[src/rtl/irq_controller_pkg.sv]
// Shared types and constants for the machine-level external interrupt controller.
package irq_pkg;

  localparam int N_IRQ_MAX  = 16;
  localparam int CAUSE_BASE = 16;

  typedef enum logic [1:0] {
    IDLE    = 2'd0,
    TRAP    = 2'd1,
    SERVICE = 2'd2
  } irq_state_t;

  // Interrupt causes carry the MSB set; line i reports base + i.
  function automatic logic [31:0] make_mcause(input logic [3:0] idx,
                                              input int unsigned base = CAUSE_BASE);
    logic [31:0] code;
    code = base + 32'(idx);
    return {1'b1, code[30:0]};
  endfunction

endpackage

[src/rtl/irq_controller_if.sv]
// Request/CSR/trap signals between the platform, the core and the interrupt controller.
interface irq_controller_if
  import irq_pkg::*;
#(
  parameter int N_IRQ = N_IRQ_MAX
);

  logic [N_IRQ-1:0] irq_req;
  logic [31:0]      mie;
  logic             mret;
  logic             irq;
  logic [31:0]      mcause;
  logic [N_IRQ-1:0] irq_ret;

  modport master (
    output irq_req, mie, mret,
    input  irq, mcause, irq_ret
  );

  modport slave (
    input  irq_req, mie, mret,
    output irq, mcause, irq_ret
  );

endinterface

[src/rtl/irq_controller_prio_enc.sv]
// Lowest-index-first priority encoder; purely combinational, no backpressure.
module irq_prio_enc #(
  parameter int N_IRQ = 16
) (
  input  logic [N_IRQ-1:0] req,
  output logic             valid,
  output logic [3:0]       idx
);

  // Scan downward so the last hit, and therefore the winner, is the lowest index.
  always_comb begin
    valid = 1'b0;
    idx   = 4'd0;
    for (int i = N_IRQ - 1; i >= 0; i--) begin
      if (req[i]) begin
        valid = 1'b1;
        idx   = 4'(i);
      end
    end
  end

endmodule

[src/rtl/irq_controller.sv]
// Edge-latched external interrupt controller: trap two cycles after an edge, ack on mret.
// irq/irq_ret are registered pulses; further traps are held off until mret returns to IDLE.
module irq_controller
  import irq_pkg::*;
#(
  parameter int N_IRQ      = 16,
  parameter int CAUSE_BASE = 16
) (
  input logic             clock,
  input logic             reset_n,
  irq_controller_if.slave bus
);

  localparam logic [N_IRQ-1:0] ONE = N_IRQ'(1);

  irq_state_t       state;
  logic [N_IRQ-1:0] req_q;
  logic [N_IRQ-1:0] pend;
  logic [3:0]       idx;
  logic             irq_q;
  logic [N_IRQ-1:0] irq_ret_q;
  logic [31:0]      mcause_q;

  logic [N_IRQ-1:0] edges;
  logic [N_IRQ-1:0] elig;
  logic [N_IRQ-1:0] clr_mask;
  logic             sel_vld;
  logic [3:0]       sel_idx;
  logic             take;
  logic             unused_mie;

  assign edges = bus.irq_req & ~req_q;
  assign elig  = pend & bus.mie[CAUSE_BASE +: N_IRQ];
  assign unused_mie = ^bus.mie;

  irq_prio_enc #(
    .N_IRQ(N_IRQ)
  ) u_prio (
    .req  (elig),
    .valid(sel_vld),
    .idx  (sel_idx)
  );

  assign take     = (state == IDLE) && sel_vld;
  assign clr_mask = take ? (ONE << sel_idx) : '0;

  always_ff @(posedge clock) begin
    if (!reset_n) begin
      state     <= IDLE;
      req_q     <= '0;
      pend      <= '0;
      idx       <= 4'd0;
      irq_q     <= 1'b0;
      irq_ret_q <= '0;
      mcause_q  <= 32'h0;
    end else begin
      req_q     <= bus.irq_req;
      // A fresh edge on the line being taken re-pends it: set wins over clear.
      pend      <= (pend & ~clr_mask) | edges;
      irq_q     <= 1'b0;
      irq_ret_q <= '0;
      case (state)
        IDLE: begin
          if (take) begin
            state    <= TRAP;
            idx      <= sel_idx;
            mcause_q <= make_mcause(sel_idx, CAUSE_BASE);
            irq_q    <= 1'b1;
          end
        end
        TRAP: begin
          state <= SERVICE;
        end
        SERVICE: begin
          if (bus.mret) begin
            state     <= IDLE;
            irq_ret_q <= ONE << idx;
          end
        end
        default: begin
          state <= IDLE;
        end
      endcase
    end
  end

  assign bus.irq     = irq_q;
  assign bus.irq_ret = irq_ret_q;
  assign bus.mcause  = mcause_q;

endmodule

[src/flat_wrapper.sv]
// flat-port wrapper written by rule: the top's interface ports become plain ports
module irq_controller_flat import irq_pkg::*;
#(
  parameter int N_IRQ      = 16,
  parameter int CAUSE_BASE = 16
)
  (clock, reset_n, bus_irq_req, bus_mie, bus_mret, bus_irq, bus_mcause, bus_irq_ret);
  irq_controller_if #(.N_IRQ(N_IRQ)) bus_i ();
  input logic clock;
  input logic reset_n;
  input wire logic [$bits(bus_i.irq_req)-1:0] bus_irq_req;
  input wire logic [$bits(bus_i.mie)-1:0] bus_mie;
  input wire logic [$bits(bus_i.mret)-1:0] bus_mret;
  output wire logic [$bits(bus_i.irq)-1:0] bus_irq;
  output wire logic [$bits(bus_i.mcause)-1:0] bus_mcause;
  output wire logic [$bits(bus_i.irq_ret)-1:0] bus_irq_ret;
  assign bus_i.irq_req = bus_irq_req;
  assign bus_i.mie = bus_mie;
  assign bus_i.mret = bus_mret;
  assign bus_irq = bus_i.irq;
  assign bus_mcause = bus_i.mcause;
  assign bus_irq_ret = bus_i.irq_ret;
  irq_controller #(.N_IRQ(N_IRQ), .CAUSE_BASE(CAUSE_BASE)) u_core (.clock(clock), .reset_n(reset_n), .bus(bus_i));
endmodule
[config.mk]
export PLATFORM = ihp-sg13g2
export DESIGN_NAME = irq_controller_flat
export DESIGN_NICKNAME = d
export VERILOG_FILES = /design/src/rtl/irq_controller_pkg.sv /design/src/rtl/irq_controller_if.sv /design/src/rtl/irq_controller_prio_enc.sv /design/src/rtl/irq_controller.sv /design/src/flat_wrapper.sv
export SDC_FILE = /design/constraint.sdc
export NUM_CORES = 1
export LEC_CHECK = 0
export ABC_AREA = 1
export BUFFER_PORTS_ARGS = -buffer_cell sg13g2_buf_4
export CORE_MARGIN = 35
export CORE_UTILIZATION = 55
export CTS_CLUSTER_SIZE = 8
export DETAILED_ROUTE_END_ITERATION = 7
export GPL_TIMING_DRIVEN = 0
export PLACE_DENSITY = 0.87
export SYNTH_ARGS = -nofsm -noshare
export SYNTH_HDL_FRONTEND = slang
export SYNTH_SLANG_ARGS = --single-unit
[constraint.sdc]
create_clock -name clock -period 1.9 [get_ports clock]
set_clock_uncertainty 0.1 [all_clocks]
set_input_delay 0.19 -clock clock [delete_from_list [all_inputs] [get_ports clock]]
set_output_delay 0.19 -clock clock [all_outputs]
set_load 0.03 [all_outputs]
# Yosys cells after proc, flatten, opt, wreduce, memory -nomap -nowiden
# Index checks and enable logic that the tools add are counted.
# word_totals
ff_bits,87
output_inout_bits,49
inputBits,51
# op_classes
reduce_logical,6
muxes,37
n_shift,2
eq_ne,4
bitwise,6
add_sub_neg,1
# op_table
op,n
$mux W4,16
$and A16 B16 Y16,3
$not A16 Y16,2
$shl A1 B4 Y16 const A,2
$mux W1,17
$mux W16,1
$or A16 B16 Y16,1
$add A5 B4 Y6 const A,1
$pmux W2 S3,1
$reduce_and A2 Y1,3
$mux W2,2
$reduce_and A3 Y1,1
$eq A2 B1 Y1 const B,1
$eq A2 B2 Y1 const B,1
$logic_not A2 Y1,1
$ne A2 B1 Y1 const B,1
$ne A2 B2 Y1 const B,1
$logic_and A1 B1 Y1,1

# Longest topological paths before layout
# Gate-level depths: netlist of run 1.
# depth
depth_word,22
depth_mapped,20
ltp_nobuf,20

# Hierarchy
# From an unflattened synthesis of run 1, not the netlist that was laid out.
# unflattened
cells_unflattened,365
area_unflattened_um2,5080.3
# by_module_without_submodules
module,cells_per_inst,n_inst,area_per_inst_um2
irq_controller,316,1,4655.8
irq_prio_enc,49,1,424.6

# Least setup slack after synthesis of run 1
# Ideal clock, no wire load.
# synth_path
path_type,input to register
startpoint,input port bus_mie[31]
endpoint,register u_core.pend[1]
path_slack_ns,0.606
arrival_time_ns,1.075
required_time_ns,1.680
cell_stages,19
n_path_buf,0
cell_sequence,nand2_2 > inv_2 > nand2_2 > nand2_2 > nand2_2 > nand2_2 > nand2_2 > nand2_2 > nand2_2 > nand2_2 > nand2_2 > nand2_2 > nand2_2 > nand2_2 > nand2_2 > a21oi_2 > nand4_1 > nand2_1 > nand2_1
# synth_via
elab_chain_cells,22
# synth_rtl
item,line_no,source
"start, declared",flat_wrapper.sv:12,input wire logic [$bits(bus_i.mie)-1:0] bus_mie;
$and A16 B16 Y16 *,irq_controller.sv:33,assign elig = pend & bus.mie[CAUSE_BASE +: N_IRQ];
$mux W4 / $mux W1 (equally long branches) (16 in series),irq_controller_prio_enc.sv:15,if (req[i]) begin
$shl A1 B4 Y16 / $logic_and A1 B1 Y1 (equally long branches),"irq_controller.sv:45, irq_controller.sv:44",
$mux W16 *,irq_controller.sv:45,assign clr_mask = take ? (ONE << sel_idx) : '0;
$not A16 Y16 *,irq_controller.sv:59,pend <= (pend & ~clr_mask) | edges;
$and A16 B16 Y16 *,irq_controller.sv:59,
$or A16 B16 Y16 *,irq_controller.sv:59,
"end signal, assigned",irq_controller.sv:59,
"end, declared",irq_controller.sv:18,logic [N_IRQ-1:0] pend;
# Mark *: on every way between the ends. The rest lies on a longest branch, timed or not.
# A chain may end at the register's enable or synchronous reset.

# Worst setup path in the final report of run 1
# layout_path
startpoint,register u_core.pend[14]
endpoint,register u_core.pend[4]
# layout_via
elab_chain_cells,21
# layout_rtl
item,line_no
$and A16 B16 Y16 *,irq_controller.sv:33
$mux W4 / $mux W1 (equally long branches) (15 in series),irq_controller_prio_enc.sv:15
$shl A1 B4 Y16 / $logic_and A1 B1 Y1 (equally long branches),"irq_controller.sv:45, irq_controller.sv:44"
$mux W16 *,irq_controller.sv:45
$not A16 Y16 *,irq_controller.sv:59
$and A16 B16 Y16 *,irq_controller.sv:59
$or A16 B16 Y16 *,irq_controller.sv:59
# Marks and branches as above.

==> metrics.md, run 1 <==
| Metric | Value |
|---|---|
| GR peak layer | `Metal2` |
| Setup violations, final | `0` |
| Metal4 Usage GRT | `0` |
| Post-layout instance area | `6460 um2` |
| Die H | `163 um` |
| Clock share of power | `0.155` |
| Clk Latency, worst-skew pair | `230 ps` |
| DP Cell Count | `452` |
| Setup WS pre-CTS | `262 ps` |
| PortBufs | `56` |
| DRT iter0 DRCs | `91` |
| GR Overflow Total | `0` |
| Critical path's slowest cell | `dfrbpq_1` |
| Area growth, synth to finish | `34.4%` |
| Routability cong. | `0.522` |
| Worst Hold Class | `in2reg` |
| Post-route insts no fill | `464` |
| Sw Pwr | `0.576 mW` |
| Nets | `517` |
| PD cells | `405 nW/um2` |
| DR WL/cell | `23.3 um` |
| CTS tree | `done` |
| Commonest cells after routing, fill and taps aside | `buf_4, nand2_1, dfrbpq_1, tiehi, buf_1` |
| CTS resizes | `0` |
| Largest net degree at the start of global routing | `9` |
| R2R depth | `20` |
| Synth unique cells | `19` |
| Dpl cell area | `6280 um2` |
| Total number of vias | `2217` |
| Die ar. | `26700 um2` |
| Total GRT Usage | `0.0547` |
| Synthesized area | `4800 um2` |
| Crit-path max cell delay | `220 ps` |
| Crit share post-route | `0.853` |
| Start of the worst register-to-register path | `u_core.pend[14]` |
| Die W | `163 um` |
| Metal2 GRT Util | `0.143` |
| Critical path cell sequence | `nand2_2 > nand2_2 > nand2_2 > nand2_2 > nand2_2 > nand2_2 > nand2_2 > nand2_2 > nand2_2 > nand2_2 > nand2_2 > nand2_2 > nand2_2 > nand2_2 > buf_1 > nand2_1 > nand2_2 > nand4_1 > nand2b_1 > nand2_1` |
| WP data arrival | `1630 ps` |
| Leak | `142 nW` |
| Crit Reg-Reg Endpoint | `u_core.pend[4]` |
| Max-fanout violation count | `0` |
| Cell family with most CP delay | `simple AND/OR/NAND/NOR gates` |
| Setup_tns | `0 ps` |
| Buf/Inv on CP | `1` |
| DRC | `0` |
| Fraction of layout cells with a size suffix above 1 | `0.207` |
| Status | `complete, no violations` |
| Synth area leaders | `dfrbpq_1, nand2_1, nand2_2` |
| Most common cell after layout, fill and taps aside | `buf_4` |
| Root buf cell | `buf_4` |
| # fillers | `352` |
| Worst Setup EP | `u_core.pend[4]` |
| VDD IR max | `9.42 mV` |
| CTS Buffer Depth | `2` |
| Switching Share | `0.220` |
| HPWL after detailed placement | `9.23 mm` |
| Synth Register Bits | `56` |
| Crit path top cell by count | `nand2_2` |
| R2R Setup Slk | `280 ps` |
| Metal3 usage | `0.0824` |
| Diode count | `0` |
| Area share of the largest cell type after synthesis | `0.571` |
| Kind of critical path | `reg2reg` |
| Clock Pin Slew Worst Setup and Hold Paths | `50 ps` |
| Worst-path fanout max | `8` |
| Yosys warns | `1` |
| Fmax | `617 MHz` |
| CP startpoint kind | `register` |
| P_int | `2.04 mW` |
| Crit path capture type | `register` |
| DRT Pass-1 Iters | `4` |
| Final worst slack | `279 ps` |
| Post-Route WL | `10.8 mm` |
| RSZ-0062 raised after global routing | `false` |
| Worst slew pin tran | `301 ps` |
| Initial core utilization | `0.593` |
| CTS buffer count | `9` |
| I/O Pins | `100` |
| # Post-CTS Setup Buffers | `0` |
| Sequential Power Share | `0.659` |
| Syn avg cell area | `15.8 um2` |
| Max-slew violations | `0` |
| Multi-input gate area | `1570 um2` |
| Tap Count | `0` |
| Global-route wire length before repair | `15.7 mm` |
| Clock sink total | `56` |
| Logic pwr share | `0.186` |
| Hold slack | `14.3 ps` |
| Final min period | `1620 ps` |
| Placeable Area | `8100 um2` |
| Antenna Violating Nets Remaining | `0` |
| Synth Instances | `305` |
| Max Cap Viol | `0` |
| H-tree lvl count | `3` |
| Initial antenna violation count | `0` |
| Rows | `23` |
| Vias/cell | `4.78` |
| CP startpoint | `u_core.pend[14]` |
| WP depth | `20` |
| Vias in the first global route | `2218` |
| Register area share after synthesis | `0.571` |
| Hold Vio Cnt, Final | `0` |
| Max_slew headroom | `0.880` |
| Synth area leader | `dfrbpq_1` |
| Sequential Area | `2740 um2` |
| Critical Path RT | `1910 ps` |
synth_stat cells:
| cell type | number |
|---|---|
| tielo | 1 |
| tiehi | 1 |
| o21ai_1 | 13 |
| inv_1 | 36 |
| nand2_2 | 24 |
| buf_1 | 34 |
| nor4_1 | 21 |
| nand2_1 | 60 |
| inv_2 | 3 |
| dfrbpq_1 | 56 |
| buf_2 | 1 |
| a21o_1 | 2 |
| a21oi_2 | 3 |
| nor2_1 | 10 |
| nand3b_1 | 1 |
| nand2b_1 | 17 |
| nand3_1 | 4 |
| nand4_1 | 12 |
| a21oi_1 | 6 |
how the worst min path moves through the flow:
| stage | startpoint | endpoint | slack, ps | depth (start not counted) |
|---|---|---|---|---|
| after floorplan | u_core.req_q[10] | u_core.pend[10] | 140 | 1 |
| after global placement | u_core.req_q[6] | u_core.pend[6] | 150 | 1 |
| after detailed placement | u_core.req_q[6] | u_core.pend[6] | 150 | 1 |
| after CTS | bus_irq_req[15] | u_core.req_q[15] | 0.5 | 3 |
| after global routing | bus_irq_req[6] | u_core.req_q[6] | 2 | 3 |
| final | bus_irq_req[8] | u_core.req_q[8] | 10 | 3 |
final cells by class:
cell class | count | share of cell area
Sequential cell | 56 | 0.425
Clock buffer | 9 | 0.0202
Buffer | 35 | 0.0396
Multi-Input combinational cell | 173 | 0.244
Inverter | 39 | 0.0337
Tie cell | 82 | 0.0922
Timing Repair Buffer | 70 | 0.146
stage by stage:
step                      power (mW)   util
after global routing            2.71  0.798
after global placement          2.18  0.766
after floorplan                 2.04      -
final                           2.61  0.798
after detailed placement        2.21  0.775
after CTS                       2.61  0.794
power groups by stage:
stage | combinational (mW) | clock, mW | sequential, mW
after floorplan | 0.279 | 0 | 1.76
after global placement | 0.436 | 0 | 1.74
after detailed placement | 0.470 | 0 | 1.74
after CTS | 0.473 | 0.419 | 1.72
after global routing | 0.532 | 0.455 | 1.72
final | 0.486 | 0.405 | 1.72
logic make-up (layout without fill, tap and decap cells):
group / after synthesis / in the layout / share of synthesized area
other: 2 / 82 / 0.00302
DFF: 56 / 56 / 0.571
buffers and inverters: 74 / 153 / 0.0986
and+or+nand+nor: 149 / 149 / 0.277
AOI/OAI and AO/OA: 24 / 24 / 0.0502
sequential cells by signal, summed over array words and instances (netlist names):
| signal | count |
|---|---|
| u_core.bus.irq_ret | 16 |
| u_core.bus.irq | 1 |
| u_core.state | 2 |
| u_core.idx | 3 |
| u_core.pend | 16 |
| u_core.bus.mcause | 2 |
| u_core.req_q | 16 |
per-layer routing:
layer   vias up  wire [um]
Metal1     1239          -
Metal2      914       5840
Metal3       62       4550
Metal4        2        384
Metal5        -         15
what timing repair did:
item,4_1_cts,5_1_grt
hold buffers,1,2
hold endpoints to repair,1,2
endpoints found under the setup margin,0,0
worst register-to-register path, stage by stage (launching register included):
cell and delay [ps]:
dfrbpq_1 220, nand2_2 60, nand2_2 40, nand2_2 40, nand2_2 30, nand2_2 50, nand2_2 30, nand2_2 40
nand2_2 30, nand2_2 50, nand2_2 30, nand2_2 50, nand2_2 30, nand2_2 40, nand2_2 50, buf_1 180
nand2_1 100, nand2_2 80, nand4_1 110, nand2b_1 70, nand2_1 50
(Power assumes the default switching activity.)
==> inputs of run 2 (changes only) <==
--- a/config.mk
+++ b/config.mk
@@ -8,11 +8,11 @@
 export ABC_AREA = 1
 export BUFFER_PORTS_ARGS = -buffer_cell sg13g2_buf_4
 export CORE_MARGIN = 35
-export CORE_UTILIZATION = 55
+export CORE_UTILIZATION = 51
 export CTS_CLUSTER_SIZE = 8
 export DETAILED_ROUTE_END_ITERATION = 7
 export GPL_TIMING_DRIVEN = 0
-export PLACE_DENSITY = 0.87
+export PLACE_DENSITY = 0.82
 export SYNTH_ARGS = -nofsm -noshare
 export SYNTH_HDL_FRONTEND = slang
 export SYNTH_SLANG_ARGS = --single-unit
==> constraint.sdc (replaced) <==
create_clock -name clock -period 1.7 [get_ports clock]
set_clock_uncertainty 0.1 [all_clocks]
set_input_delay 0.17 -clock clock [delete_from_list [all_inputs] [get_ports clock]]
set_output_delay 0.17 -clock clock [all_outputs]
set_load 0.03 [all_outputs]
==> run 2 against run 1 <==
  * Final area up 3.4%
  * Clock-buffer cell count stayed put
  * Total power rose by 12%
  * Wire length is 0.49% lower
  * Critical path depth stayed put
  * Critical path type unchanged
  * Final cell count rose by 2.8%
  * Clock power grew 11%
  * Via count rose by 3.2%
==> metrics.md, run 2 (synthesis results as in run 1) <==
| Metric | Value |
|---|---|
| Status | `complete, no violations` |
| VDD IR max | `4.89 mV (-48%)` |
| Worst-path fanout max | `8 (unchanged)` |
| HPWL after detailed placement | `9.20 mm (-0.32%)` |
| WP data arrival | `1570 ps (-60 ps)` |
| Worst slew pin tran | `321 ps (+20.0 ps)` |
| Area growth, synth to finish | `39.0%` |
| Max_slew headroom | `0.872 (-0.00797)` |
| Post-Route WL | `10.7 mm (-0.49%)` |
| DRT Pass-1 Iters | `4 (unchanged)` |
| Leak | `176 nW (+24%)` |
| Global-route wire length before repair | `16.1 mm (+2.4%)` |
| Hold Vio Cnt, Final | `0 (unchanged)` |
| DRC | `0 (unchanged)` |
| Rows | `24 (+4.3%)` |
| Vias in the first global route | `2282 (+2.9%)` |
| Total GRT Usage | `0.0527 (-0.00200)` |
| Initial antenna violation count | `0 (unchanged)` |
| Die ar. | `27900 um2 (+4.4%)` |
| Total number of vias | `2288 (+3.2%)` |
| R2R depth | `20 (unchanged)` |
| Total power | `2.94 mW (+12%)` |
| Crit share post-route | `0.915 (+0.0616)` |
| # Post-CTS Setup Buffers | `0 (unchanged)` |
| Vias/cell | `4.80 (+0.39%)` |
| Metal3 WL post-DR | `4.98 mm (+9.3%)` |
| Max-fanout violation count | `0 (unchanged)` |
| Die H | `167 um (+2.2%)` |
| Fmax | `643 MHz (+4.2%)` |
| Clock Pin Slew Worst Setup and Hold Paths | `50 ps (about the same)` |
| Antenna Violating Nets Remaining | `0 (unchanged)` |
| CTS Buffer Depth | `2 (unchanged)` |
| CP startpoint kind | `register` |
| Clock sink total | `56 (unchanged)` |
| H-tree lvl count | `3 (unchanged)` |
| Final min period | `1560 ps (-66.0 ps)` |
| Most common cell after layout, fill and taps aside | `buf_4` |
| Setup violations, final | `0 (unchanged)` |
| Max Cap Viol | `0 (unchanged)` |
| Nets | `530 (+2.5%)` |
| Wire length on Metal4 | `399 um (+3.9%)` |
| Worst Hold Class | `in2reg` |
| Fraction of layout cells with a size suffix above 1 | `0.205 (-0.00145)` |
| Initial core utilization | `0.546 (-0.0473)` |
| PD cells | `440 nW/um2 (+8.7%)` |
| DRT iter0 DRCs | `61 (-33%)` |
| Largest net degree at the start of global routing | `9 (unchanged)` |
| RSZ-0062 raised after global routing | `false` |
| Final Core Density | `0.759 (-0.0383)` |
| Hold Path Depth | `3 (unchanged)` |
| Root buf cell | `buf_4` |
| GR Overflow Total | `0 (unchanged)` |
| Diode count | `0 (unchanged)` |
| Commonest cells after routing, fill and taps aside | `buf_4, nand2_1, dfrbpq_1, tiehi, buf_1` |
| CTS buffer count | `9 (unchanged)` |
| Critical Path RT | `1720 ps (-190 ps)` |
| Setup_tns | `0 ps (unchanged)` |
| Max-slew violations | `0 (unchanged)` |
| CTS tree | `done` |
| Crit path capture type | `register` |
| Placeable Area | `8800 um2 (+8.7%)` |
| PortBufs | `56 (unchanged)` |
| Kind of critical path | `reg2reg` |
| I/O Pins | `100 (unchanged)` |
| Routability cong. | `0.550 (+5.5%)` |
| Die W | `167 um (+2.2%)` |
| Clk Latency, worst-skew pair | `230 ps (about the same)` |
| Wl on Metal2 | `5.36 mm (-8.2%)` |
| Tap Count | `0 (unchanged)` |
| DR WL/cell | `22.5 um (-3.2%)` |
-- run 2: final cells by class --
type | count | area [um2]
buffer | 35 | 256
multi-input combinational | 173 | 1570
timing repair buffer | 83 | 1160
inverter | 39 | 218
tie | 82 | 595
fill | 399 | 2120
clock buffer | 9 | 131
sequential | 56 | 2740
-- run 2: final timing paths --
path,start,to,slack [ps]
worst min register to register,u_core.req_q[2],u_core.pend[2],170
worst max register to register,u_core.pend[15],u_core.pend[13],140
worst max-delay path,u_core.pend[15],u_core.pend[13],140
worst min-delay path,reset_n,u_core.req_q[0],30
-- run 2: timing repair --
action / CTS / global route
hold buffers: 16 / 0
hold endpoints to repair: 16 / 0
endpoints found under the setup margin: 0 / 6
resized for setup: 0 / 3
-- run 2: power breakdown --
part / internal, mW / total, mW / switching, mW
clock: 0.195 / 0.448 / 0.253
combinational: 0.209 / 0.565 / 0.356
sequential: 1.89 / 1.92 / 0.0324
total: 2.30 / 2.94 / 0.641
-- run 2: metrics by stage --
step	std cells	instance area [um2]	hold slack (ps)	setup slack (ps)
6_report	477	6680	33.3	145
3_3_place_gp	441	6200	147	205
2_1_floorplan	385	5390	145	416
4_1_cts	477	6670	24.8	86.2
5_1_grt	477	6680	18.5	23.2
3_5_place_dp	452	6280	156	65.8
-- run 2: worst max-delay path, cell delays in order, from the launching register on --
cell	delay [ps]
dfrbpq_1	210
nand2_2	70
inv_2	30
nand2_2	40
nand2_2	30
nand2_2	40
nand2_2	30
nand2_2	40
nand2_2	30
nand2_2	50
nand2_2	30
nand2_2	50
nand2_2	30
nand2_2	50
nand2_2	30
nand2_2	60
buf_4	110
a21oi_2	100
nand4_1	170
nand2_1	60
nand2_1	50
-- run 2: per-layer routing --
metal	global-route usage	up-vias	part of all wire
Metal5	0	-	0
Metal4	0	0	0.037
Metal3	0.0861	62	0.46
Metal2	0.129	961	0.50
Metal1	-	1265	-
